[src/rtl/ex_mem_pipe_stage.sv]
// ex_mem_pipe_stage
// -----------------------------------------------------------------------------
// EX/MEM pipeline register with a valid/ready handshake, a one-entry skid
// buffer behind the main register (two entries total), and a flush that kills
// everything held.
//
// When MEM back-pressures, EX can keep issuing for one more cycle without
// losing an instruction. A branch or exception flush drops both stored
// entries and the input presented in that cycle.
//
// Ports
//   clk, rst_n            clock (rising edge), asynchronous active-low reset
//   flush                 kill stored entries and drop this cycle's input
//   in_valid / in_ready   EX-side handshake; in_ready is register-driven
//   aluresult, rd, MemRead, MemtoReg, MemWrite, RegWrite,
//   ex_forwarded_rtdata   EX payload
//   out_valid / out_ready MEM-side handshake
//   aluresultout, rdout, MemtoRegout, mem_forwarded_rtdata
//                         registered payload (holds last value when invalid)
//   MemReadout, MemWriteout, RegWriteout
//                         control bits qualified by out_valid
//   occupancy             number of entries held (0..2)
//
// Optional build macro EXMEM_PERF_CNT_EN adds two saturating 32-bit counters:
//   stall_cycles          cycles with out_valid & !out_ready
//   flush_kills           entries discarded by flush, including a dropped input
// -----------------------------------------------------------------------------
module ex_mem_pipe_stage #(
  parameter int DATA_W        = 32,
  parameter int REG_ADDR_W    = 5,
  parameter int ZERO_REG_KILL = 1
) (
  input  logic                  clk,
  input  logic                  rst_n,
  input  logic                  flush,
  input  logic                  in_valid,
  output logic                  in_ready,
  input  logic [DATA_W-1:0]     aluresult,
  input  logic [REG_ADDR_W-1:0] rd,
  input  logic                  MemRead,
  input  logic                  MemtoReg,
  input  logic                  MemWrite,
  input  logic                  RegWrite,
  input  logic [DATA_W-1:0]     ex_forwarded_rtdata,
  output logic                  out_valid,
  input  logic                  out_ready,
  output logic [DATA_W-1:0]     aluresultout,
  output logic [REG_ADDR_W-1:0] rdout,
  output logic                  MemReadout,
  output logic                  MemtoRegout,
  output logic                  MemWriteout,
  output logic                  RegWriteout,
  output logic [DATA_W-1:0]     mem_forwarded_rtdata,
  output logic [1:0]            occupancy
`ifdef EXMEM_PERF_CNT_EN
  ,
  output logic [31:0]           stall_cycles,
  output logic [31:0]           flush_kills
`endif
);

  // Packed payload: {aluresult, rd, MemRead, MemtoReg, MemWrite, RegWrite, rtdata}
  localparam int PAY_W = 2 * DATA_W + REG_ADDR_W + 4;

  logic [PAY_W-1:0] inPay;
  logic [PAY_W-1:0] mainPay;
  logic [PAY_W-1:0] skidPay;
  logic             mainValid;
  logic             skidValid;
  logic             inFire;
  logic             outFire;
  logic             mainFree;
  logic             mainMemRead;
  logic             mainMemWrite;
  logic             mainRegWrite;
  logic             regWriteKill;

  assign inPay = {aluresult, rd, MemRead, MemtoReg, MemWrite, RegWrite,
                  ex_forwarded_rtdata};

  // Ready depends only on skid state, so there is no combinational path
  // from out_ready back to EX.
  assign in_ready  = !skidValid;
  assign out_valid = mainValid;
  assign inFire    = in_valid & in_ready & !flush;
  assign outFire   = mainValid & out_ready;
  assign mainFree  = !mainValid | outFire;

  always_ff @(posedge clk or negedge rst_n) begin
    if (!rst_n) begin
      mainValid <= 1'b0;
      skidValid <= 1'b0;
      mainPay   <= '0;
      skidPay   <= '0;
    end else if (flush) begin
      // Payload registers keep their contents; only the valid bits drop.
      mainValid <= 1'b0;
      skidValid <= 1'b0;
    end else if (mainFree) begin
      // inFire implies the skid is empty, so a skid refill can never coincide
      // with a skid->main promotion; the older skid entry always goes first.
      if (skidValid) begin
        mainPay   <= skidPay;
        mainValid <= 1'b1;
        skidValid <= 1'b0;
      end else if (inFire) begin
        mainPay   <= inPay;
        mainValid <= 1'b1;
      end else begin
        mainValid <= 1'b0;
      end
    end else if (inFire) begin
      skidPay   <= inPay;
      skidValid <= 1'b1;
    end
  end

  assign {aluresultout, rdout, mainMemRead, MemtoRegout, mainMemWrite,
          mainRegWrite, mem_forwarded_rtdata} = mainPay;

  // Writes to the hard-wired zero register are suppressed at the source so
  // MEM/WB never sees them as real register writes.
  generate
    if (ZERO_REG_KILL != 0) begin : gZeroKill
      assign regWriteKill = (rdout == '0);
    end else begin : gNoZeroKill
      assign regWriteKill = 1'b0;
    end
  endgenerate

  // Bubbles must never load, store or write a register.
  assign MemReadout  = mainMemRead  & mainValid;
  assign MemWriteout = mainMemWrite & mainValid;
  assign RegWriteout = mainRegWrite & mainValid & !regWriteKill;

  assign occupancy = {1'b0, mainValid} + {1'b0, skidValid};

`ifdef EXMEM_PERF_CNT_EN
  logic [1:0]  killsNow;
  logic [32:0] killSum;

  // A flush drops every held entry plus any input offered in the same cycle.
  assign killsNow = {1'b0, mainValid} + {1'b0, skidValid} + {1'b0, in_valid};
  assign killSum  = {1'b0, flush_kills} + {31'b0, killsNow};

  always_ff @(posedge clk or negedge rst_n) begin
    if (!rst_n) begin
      stall_cycles <= '0;
      flush_kills  <= '0;
    end else begin
      if (mainValid && !out_ready && (stall_cycles != '1)) begin
        stall_cycles <= stall_cycles + 32'd1;
      end
      if (flush) begin
        flush_kills <= killSum[32] ? '1 : killSum[31:0];
      end
    end
  end
`endif

endmodule
[config.mk]
export PLATFORM = asap7
export DESIGN_NAME = ex_mem_pipe_stage
export DESIGN_NICKNAME = d
export VERILOG_FILES = /design/src/rtl/ex_mem_pipe_stage.sv
export SDC_FILE = /design/constraint.sdc
export NUM_CORES = 1
export LEC_CHECK = 0
export BUFFER_PORTS_ARGS = -buffer_cell BUFx2_ASAP7_75t_R
export CORE_ASPECT_RATIO = 1.2
export CORE_MARGIN = 2.5
export CORE_UTILIZATION = 42
export CORNER = WC
export CTS_BUF_LIST = BUFx4_ASAP7_75t_R BUFx8_ASAP7_75t_R BUFx16f_ASAP7_75t_R
export DETAILED_ROUTE_END_ITERATION = 8
export GPL_TIMING_DRIVEN = 0
export PLACE_DENSITY = 0.62
export SLEW_MARGIN = 20
export SYNTH_ARGS = -nofsm -noshare
export SYNTH_HDL_FRONTEND = slang
export SYNTH_SLANG_ARGS = --single-unit
[constraint.sdc]
# times in ps, capacitances in fF
create_clock -name clk -period 437 [get_ports clk]
set_input_delay 65.55 -clock clk [delete_from_list [all_inputs] [get_ports clk]]
set_output_delay 65.55 -clock clk [all_outputs]
set_load 5 [all_outputs]
==> metrics, run 1 <==
worst reg2reg endpoint=mainPay[30]$_DFFE_PN0P_; Tot Pwr=1.16 mW; die width=19.6 µm; max incr delay on CP=98 ps; Non-Filler Instances=1424; Synth top area share=0.525; area leader, netlist=DFFASRHQNx1; total track usage=0.0723; Worst slew margin=0.510; setup slack after layout=-30.7 ps; worst r2r src=skidValid$_DFFE_PN0P_; Pre-antenna DRT Iters=3; PwrDens=7450 nW/µm²; Worst Setup SP=skidValid$_DFFE_PN0P_; DRC violation count after routing=0; min Tclk post-route=468 ps; synthesized cell area=107 µm²; crit path to=occupancy[0]; Placed Cells=1151; hold_ws=4.61 ps; CORE AREA=246 µm²; max cap viols=0; Crit Path Class=flip-flop to primary output; Place WS=6.13 ps; synthesis-to-finish area growth=45.2%; CTS Buf Count=17; clock-pin slew on the worst setup and hold paths=22 ps; clock latency at the later pin of the worst-skew pair=160 ps; final WL=2650 µm; WL/cell=1.86 µm; H-tree depth=4; CTS root buf=BUFx4; routed vias=8245; max-slew violation count=0; Seq/Total Area, Yosys=0.525; initial core utilization=0.434; RSZ-0062 raised after global routing=yes; Tightest Pin Transition=157 ps; grt total ovfl=0; n_diodes=0; cells on worst reg2reg path=7; Register-to-Register Setup Slack=10 ps; post-layout net count=1363; 1st-iter DRT viols=173; Mean Syn Cell Area=0.148 µm²; CP endpoint kind=primary output; leakage=1580 nW; clk sinks=148; peak supply drop=4.10 mV; first-pass GRT wire length=4110 µm; Vias/cell=5.79; most common cell in the netlist=DFFASRHQNx1; slowest library cell on the worst path=DFFASRHQNx1; IO Count=155; Die H=22.5 µm; ys async rst share=1.00; Main synth FF type=DFFASRHQNx1; failing checks=negative setup slack; Final Util=0.630; largest net degree at the start of global routing=55; CTS Buffer Depth=2; antenna viol nets, final=0; Most Frequent Cell on Critical Path=BUFx6f; CP Data Required Time=371 ps; Hold Vio Cnt, Final=0; Worst Path Arrival=402 ps; Final Skew=12.4 ps; register bit total from synthesis=148; Tcrit/Tclk final=1.07; # rows=63; Fmax achieved=2140 MHz; worst hold path class=input port to flip-flop; share of cells above drive strength 1=0.486; Area contributors post-synth=DFFASRHQNx1 (53%), OA211x2 (8.1%), AOI21x1 (8.0%); post-synth cell types=21; die area=439 µm²; Post-synth top cells=DFFASRHQNx1 (148), BUFx2 (99), NOR2x1 (76); CP Launch Type=flip-flop; TritonCTS clock tree=done; critical path fanouts, max=3; IO Port Bufs=154; synth warn=1; dpl hpwl=1830 µm; Placer Congestion=0.527; vias in the first global route=7814; status=complete, but fails checks; Syn Inst Count=722; final setup vio count=3; CP cell instances=BUFx6f > BUFx12f > XOR2x2 > BUFx6f
-- sequential cells by signal, summed over array words and instances, names as in the netlist --
register,cells
skidPay,73
mainPay,73
skidValid,1
out_valid,1
-- cells in the final DEF (no fill, tap or decap) --
cell type / n
INVx1: 71
NOR2x2: 1
OA211x2: 74
BUFx8: 5
BUFx6f: 17
AND2x2: 1
BUFx24: 2
NOR2x1: 76
AO21x1: 74
INVx5: 3
INVx4: 4
XOR2x2: 1
BUFx2: 460
INVx2: 4
DFFASRHQNx1: 148
NAND2x1: 73
BUFx16f: 16
INVx3: 2
BUFx12f: 2
AND5x1: 1
BUFx4: 3
TIEHIx1: 148
BUFx3: 26
OR2x4: 1
AOI21x1: 73
OR3x1: 2
INVx6: 1
AND4x2: 1
AOI211x1: 1
BUFx4f: 7
-- power by group --
part	leakage, nW	internal (mW)	switching [mW]
Combinational	1060	0.183	0.160
Sequential	377	0.376	0.0478
Clock	143	0.244	0.144
-- final cells by class --
| type | count | area (µm²) |
|---|---|---|
| Tap cell | 126 | 3.67 |
| Tie cell | 148 | 6.47 |
| Sequential cell | 148 | 56.1 |
| Fill cell | 1412 | 91.1 |
| Multi-Input combinational cell | 379 | 37.7 |
| Timing Repair Buffer | 402 | 30.9 |
| Buffer | 114 | 9.91 |
| Inverter | 75 | 3.35 |
| Clock buffer | 22 | 5.96 |
| Clock inverter | 10 | 0.904 |
-- metal layers --
layer / wire length, µm / share of wire / up-vias / track usage
M3: 1280 / 0.48 / 415 / 0.143
M5: 138 / 0.052 / 2 / 0.0279
M1: - / - / 3264 / -
M2: 972 / 0.37 / 4452 / 0.152
M4: 255 / 0.096 / 112 / 0.0315
M7: 0 / 0 / - / 0
M6: 0 / 0 / 0 / 0
-- kinds of logic (layout without fill, tap and decap cells) --
kind of cell,Yosys count,count (layout),share of synthesized area
AO/OA/AOI/OAI,222,222,0.223
XOR/XNOR,1,1,0.00150
buffers and inverters,194,623,0.121
flip-flops,148,148,0.525
other,1,148,0.000410
AND/OR/NAND/NOR,156,156,0.129
-- what timing repair did --
action                                  in CTS  in global routing
hold buffers                               228                  0
endpoints found under the hold margin      286                  0
pin swaps                                    3                  1
endpoints found under the setup margin      13                 59
setup buffers                               10                  8
-- stage by stage --
step                      setup TNS (ps)  area (µm²)
after floorplan                        0         113
after global placement            -14720         128
after detailed placement               0         129
after CTS                          -71.4         154
after global routing                -116         155
final                              -57.8         155
-- worst max-delay path, delay by kind of cell (launching register included) --
| kind | cells | cell delay [ps] |
|---|---|---|
| DFF | 1 | 98 |
| xor gates and xnor gates | 1 | 49 |
| buffers and inverters | 3 | 94 |
-- worst min-delay path by stage --
stage / from / end / slack, ps / cells past startpoint
after global routing: out_ready / skidValid$_DFFE_PN0P_ / 0.6 / 4
after detailed placement: mainPay[48]$_DFFE_PN0P_ / mainPay[48]$_DFFE_PN0P_ / 84 / 1
after floorplan: rst_n / mainPay[0]$_DFFE_PN0P_ / 37 / 0
after CTS: out_ready / skidValid$_DFFE_PN0P_ / 3 / 4
final: out_ready / skidValid$_DFFE_PN0P_ / 5 / 4
after global placement: mainPay[34]$_DFFE_PN0P_ / mainPay[34]$_DFFE_PN0P_ / 83 / 1
Note: power is estimated with default switching activity, not from simulation.
==> run 2: changes to the inputs <==
Settings changed: PLACE_DENSITY 0.62 to 0.71.
==> metrics, run 2 (synthesis gave the netlist of run 1 again) <==
failing checks=negative setup slack; Final Skew=11.8 ps (-0.620 ps); CP Data Required Time=371 ps (about the same); crit path to=occupancy[0]; PwrDens=7360 nW/µm² (-1.3%); Pre-antenna DRT Iters=4 (+1); commonest non-fill, non-tap cell in the layout=BUFx2; antenna viol nets, final=0 (unchanged); first-pass GRT wire length=4110 µm (-0.15%); CP Launch Type=flip-flop; Tightest Pin Transition=225 ps (+67.8 ps); Final Util=0.629 (-0.00124); Worst slew margin=0.298 (-0.212); cell area after layout=155 µm² (-0.20%); Worst Setup SP=skidValid$_DFFE_PN0P_; DRC violation count after routing=0 (unchanged); sequential share of power=0.373 (+0.006); Tcrit/Tclk final=1.07 (about the same); Hold Vio Cnt, Final=0 (unchanged); critical path fanouts, max=3 (unchanged); Placer Congestion=0.517 (-1.9%); share of cells above drive strength 1=0.485 (-0.000748); M2 wire length=945 µm (-2.8%); CORE AREA=246 µm² (unchanged); worst r2r src=skidValid$_DFFE_PN0P_; total negative slack=-79.8 ps (-22.0 ps); TritonCTS clock tree=done; Sw Pwr=0.349 mW (-0.48%); n_diodes=0 (unchanged); synthesis-to-finish area growth=44.9%; Tot Pwr=1.14 mW (-1.5%); footprint of the multi-input gates=37.8 µm² (+0.15%); H-tree depth=4 (unchanged); vias in the first global route=8009 (+2.5%); max-slew violation count=0 (unchanged); max cap viols=0 (unchanged); Clk pwr share=0.326 (-0.009); Reg area=56.1 µm² (unchanged); Die H=22.5 µm (unchanged); post-layout net count=1365 (+0.15%); hold_ws=15.7 ps (+11.1 ps); switching portion of total power=0.307 (+0.00303); IO Count=155 (unchanged); worst reg2reg endpoint=mainPay[43]$_DFFE_PN0P_; CTS Buffer Depth=2 (unchanged); Power Internal=0.787 mW (-1.9%); CTS root buf=BUFx4; clk sinks=148 (unchanged); CP endpoint kind=primary output; Register-to-Register Setup Slack=12 ps (+2 ps); worst hold path class=input port to flip-flop; final WL=2600 µm (-1.8%); setup slack after layout=-30.9 ps (-0.185 ps); die area=439 µm² (unchanged); die width=19.6 µm (unchanged); Crit Path Class=flip-flop to primary output; # rows=63 (unchanged); IO Port Bufs=154 (unchanged); initial core utilization=0.434 (unchanged); grt total ovfl=0 (unchanged); WL/cell=1.83 µm (-1.9%); placed instance area=129 µm² (+0.16%); most frequent cells in the layout=BUFx2 (464), DFFASRHQNx1 (148), TIEHIx1 (148); largest net degree at the start of global routing=52 (-5.5%); final setup vio count=3 (unchanged); Fmax achieved=2140 MHz (about the same); Vias/cell=5.93 (+2.5%); Worst Path Arrival=402 ps (about the same); clock-pin slew on the worst setup and hold paths=23 ps (about the same); routed vias=8462 (+2.6%); DR WL M3=1290 µm (+0.62%); leakage=1580 nW (-0.20%); clock latency at the later pin of the worst-skew pair=160 ps (about the same); RSZ-0062 raised after global routing=yes; filler instances=1303 (-7.7%); CTS Buf Count=17 (unchanged); 1st-iter DRT viols=146 (-16%); DR top layer=M5; min Tclk post-route=468 ps (+0.185 ps); status=complete, but fails checks; peak supply drop=3.81 mV (-7.1%); Gate power share=0.301 (+0.003); cells on worst reg2reg path=7 (unchanged); Largest regs=mainPay: 73 flops, skidPay: 73 flops; routed wl M4=242 µm (-5.1%); total track usage=0.0718 (-0.000486); dpl hpwl=1840 µm (+0.55%)
run 2: metrics by stage:
stage	instances	setup WS, ps
floorplan	869	15.6
global placement	1149	-101
detailed placement	1152	2.34
CTS	1422	-34.9
global route	1426	-46.2
finish	1426	-30.9
run 2: worst min path at each step:
stage / startpoint / endpoint / slack (ps) / cells past startpoint
final: aluresult[19] / skidPay[60]$_DFFE_PN0P_ / 16 / 5
after CTS: aluresult[14] / skidPay[55]$_DFFE_PN0P_ / 11 / 5
after global routing: ex_forwarded_rtdata[29] / skidPay[29]$_DFFE_PN0P_ / 10 / 5
after detailed placement: rst_n / mainPay[29]$_DFFE_PN0P_ / 77 / 1
after floorplan: rst_n / mainPay[0]$_DFFE_PN0P_ / 37 / 0
after global placement: mainPay[34]$_DFFE_PN0P_ / mainPay[34]$_DFFE_PN0P_ / 83 / 1
run 2: worst max-delay path, cell delays in order, from the launching register on:
cell and delay (ps):
DFFASRHQNx1 99, BUFx6f 39, BUFx12f 27, XOR2x2 49, BUFx6f 28
run 2: power by group through the flow:
stage	Clock (mW)	Combinational, mW	Sequential [mW]
after floorplan	0	0.204	0.425
after global placement	0	0.265	0.432
after detailed placement	0	0.271	0.431
after CTS	0.375	0.338	0.425
after global routing	0.386	0.361	0.429
final	0.371	0.343	0.425
run 2: layout make-up:
cell class,instances,share of cell area
sequential,148,0.363
buffer,115,0.0629
tap,126,0.0237
timing repair buffer,403,0.201
multi-input combinational,379,0.244
clock buffer,19,0.0356
clock inverter,13,0.00659
inverter,75,0.0213
tie,148,0.0418
run 2: what timing repair did:
action | in CTS | in global routing
setup buffers | 11 | 7
hold buffers | 228 | 0
endpoints found under the setup margin | 47 | 46
resized for setup | 25 | 23
endpoints found under the hold margin | 258 | 0
pin swaps | 3 | 1
run 2: routing by layer:
metal | vias up | global-route usage
M7 | - | 0
M6 | 0 | 0
M5 | 0 | 0.0264
M4 | 99 | 0.0284
M3 | 464 | 0.146
M2 | 4631 | 0.149
M1 | 3268 | -
==> run 3: changes to the inputs <==
Settings changed: CTS_BUF_LIST BUFx4_ASAP7_75t_R BUFx8_ASAP7_75t_R BUFx16f_ASAP7_75t_R to BUFx8_ASAP7_75t_R.
==> metrics, run 3 (synthesis gave the netlist of run 1 again) <==
status=finished, final reports clean; Gate power share=0.290 (-0.011); post-layout net count=1144 (-16%); CP Launch Type=flip-flop; final setup vio count=0 (-3); clk sinks=148 (unchanged); hold_ws=4.78 ps (-10.9 ps); clock-pin slew on the worst setup and hold paths=27 ps (+4 ps); Hold Path End=skidPay[63]$_DFFE_PN0P_; sequential share of power=0.454 (+0.081); Die H=22.5 µm (unchanged); vias in the first global route=6814 (-15%); slowest library cell on the worst path=DFFASRHQNx1; final WL=2420 µm (-7.1%); total negative slack=0 ps (+79.8 ps); placed instance area=129 µm² (unchanged); hold_sp=aluresult[22]; total track usage=0.0666 (-0.00522); filler instances=1365 (+4.8%); largest net degree at the start of global routing=52 (unchanged); share of cells above drive strength 1=0.377 (-0.108); PwrDens=6910 nW/µm² (-6.0%); dpl hpwl=1840 µm (unchanged); die area=439 µm² (unchanged); WL/cell=2.01 µm (+10%); worst hold path class=input port to flip-flop; Tightest Pin Transition=100 ps (-125 ps); n_diodes=0 (unchanged); max cap viols=0 (unchanged); DRC violation count after routing=0 (unchanged); CORE AREA=246 µm² (unchanged); Largest regs=mainPay: 73 flops, skidPay: 73 flops; Tcrit/Tclk final=0.972 (-0.0991); Power Internal=0.625 mW (-21%); first-pass GRT wire length=3730 µm (-9.1%); CP cell instances=BUFx6f > BUFx12f > XOR2x2 > BUFx4f; most frequent cells in the layout=BUFx2 (266), DFFASRHQNx1 (148), TIEHIx1 (148); IO Count=155 (unchanged); Register-to-Register Setup Slack=13 ps (about the same); Worst slew margin=0.687 (+0.389); 1st-iter DRT viols=113 (-23%); initial core utilization=0.434 (unchanged); Placer Congestion=0.517 (unchanged); Pre-antenna DRT Iters=4 (unchanged); Hold Crit Depth=2 (-3); Clk pwr share=0.256 (-0.070); CTS Buf Count=17 (unchanged); max-slew violation count=0 (unchanged); worst reg2reg endpoint=mainPay[51]$_DFFE_PN0P_; Worst Path Arrival=359 ps (-43 ps); cells on worst reg2reg path=7 (unchanged); Fmax achieved=2360 MHz (+10%); setup slack after layout=12.4 ps (+43.3 ps); max incr delay on CP=100 ps (about the same); Vias/cell=6.19 (+4.4%); Crit Path Class=flip-flop to primary output; die width=19.6 µm (unchanged); critical path fanouts, max=19 (+16); CTS root buf=BUFx8; routed vias=7462 (-12%); antenna viol nets, final=0 (unchanged); commonest non-fill, non-tap cell in the layout=BUFx2; # rows=63 (unchanged); CTS Buffer Depth=2 (unchanged); Place WS=2.34 ps (unchanged); CP endpoint kind=primary output; TritonCTS clock tree=done; Sw Pwr=0.310 mW (-11%); IO Port Bufs=154 (unchanged); min Tclk post-route=425 ps (-43.3 ps); cell area after layout=135 µm² (-12%); switching portion of total power=0.331 (+0.0244); H-tree depth=4 (unchanged); Final Skew=6.22 ps (-5.53 ps); CP Data Required Time=371 ps (about the same); worst r2r src=skidValid$_DFFE_PN0P_; Hold Vio Cnt, Final=0 (unchanged); leakage=1270 nW (-20%); clock latency at the later pin of the worst-skew pair=92 ps (-67 ps); synthesis-to-finish area growth=26.8%; grt total ovfl=0 (unchanged); peak supply drop=2.93 mV (-23%); RSZ-0062 raised after global routing=yes
run 3: cell count changes in the layout (fill, tap and decap cells not counted):
cell | before | now
BUFx16f | 18 | 2
BUFx2 | 464 | 266
BUFx3 | 29 | 14
BUFx4 | 2 | 0
BUFx4f | 1 | 2
BUFx6f | 18 | 9
BUFx8 | 2 | 19
INVx1 | 74 | 76
INVx2 | 4 | 3
NOR2x1 | 75 | 76
NOR2x2 | 2 | 1
run 3: worst max path at each step:
| stage | from | end | slack, ps | cells past startpoint |
|---|---|---|---|---|
| after floorplan | skidValid$_DFFE_PN0P_ | occupancy[0] | 16 | 4 |
| after global placement | rst_n | mainPay[62]$_DFFE_PN0P_ | -101 | 1 |
| after detailed placement | skidValid$_DFFE_PN0P_ | mainPay[53]$_DFFE_PN0P_ | 2 | 5 |
| after CTS | skidValid$_DFFE_PN0P_ | occupancy[0] | 2 | 4 |
| after global routing | skidValid$_DFFE_PN0P_ | occupancy[0] | -1 | 4 |
| final | skidValid$_DFFE_PN0P_ | occupancy[0] | 12 | 4 |
run 3: repair_timing:
action | in CTS | in global routing
pin swaps | 1 | 0
gates cloned | 0 | 0
hold buffers | 2 | 16
setup buffers | 2 | 2
endpoints found under the setup margin | 2 | 1
resized for setup | 5 | 6
endpoints found under the hold margin | 27 | 20
run 3: power groups by stage:
stage,logic (mW),registers (mW),clock network (mW)
2_1_floorplan,0.204,0.425,0
3_3_place_gp,0.265,0.432,0
3_5_place_dp,0.271,0.431,0
4_1_cts,0.272,0.425,0.244
5_1_grt,0.288,0.430,0.253
6_report,0.272,0.425,0.239
run 3: metal layers:
layer	routed length, µm	up-vias	track usage
M2	880	4078	0.140
M6	0	0	0
M4	268	108	0.0342
M5	178	0	0.0353
M7	0	-	0
M1	-	2826	-
M3	1090	450	0.121
run 3: area by class of cell:
class                      instances  area [µm²]  area share
buffer                           118        9.87      0.0729
tie                              148        6.47      0.0478
clock inverter                    14        1.06     0.00786
inverter                          75        3.28      0.0242
clock buffer                      18        3.15      0.0233
multi-input combinational        379        37.7       0.279
tap                              126        3.67      0.0271
timing repair buffer             179        14.1       0.104
sequential                       148        56.1       0.414
run 3: metrics by stage:
step | power, mW | utilization | cells
2_1_floorplan | 0.629 | - | 869
3_3_place_gp | 0.697 | 0.521 | 1149
3_5_place_dp | 0.702 | 0.525 | 1152
4_1_cts | 0.941 | 0.544 | 1187
5_1_grt | 0.971 | 0.550 | 1205
6_report | 0.936 | 0.550 | 1205
run 3: critical path, delay by kind of cell (launching register included):
family    cells  cell delay, ps
xor+xnor      1              54
flops         1             100
buf+inv       3             106
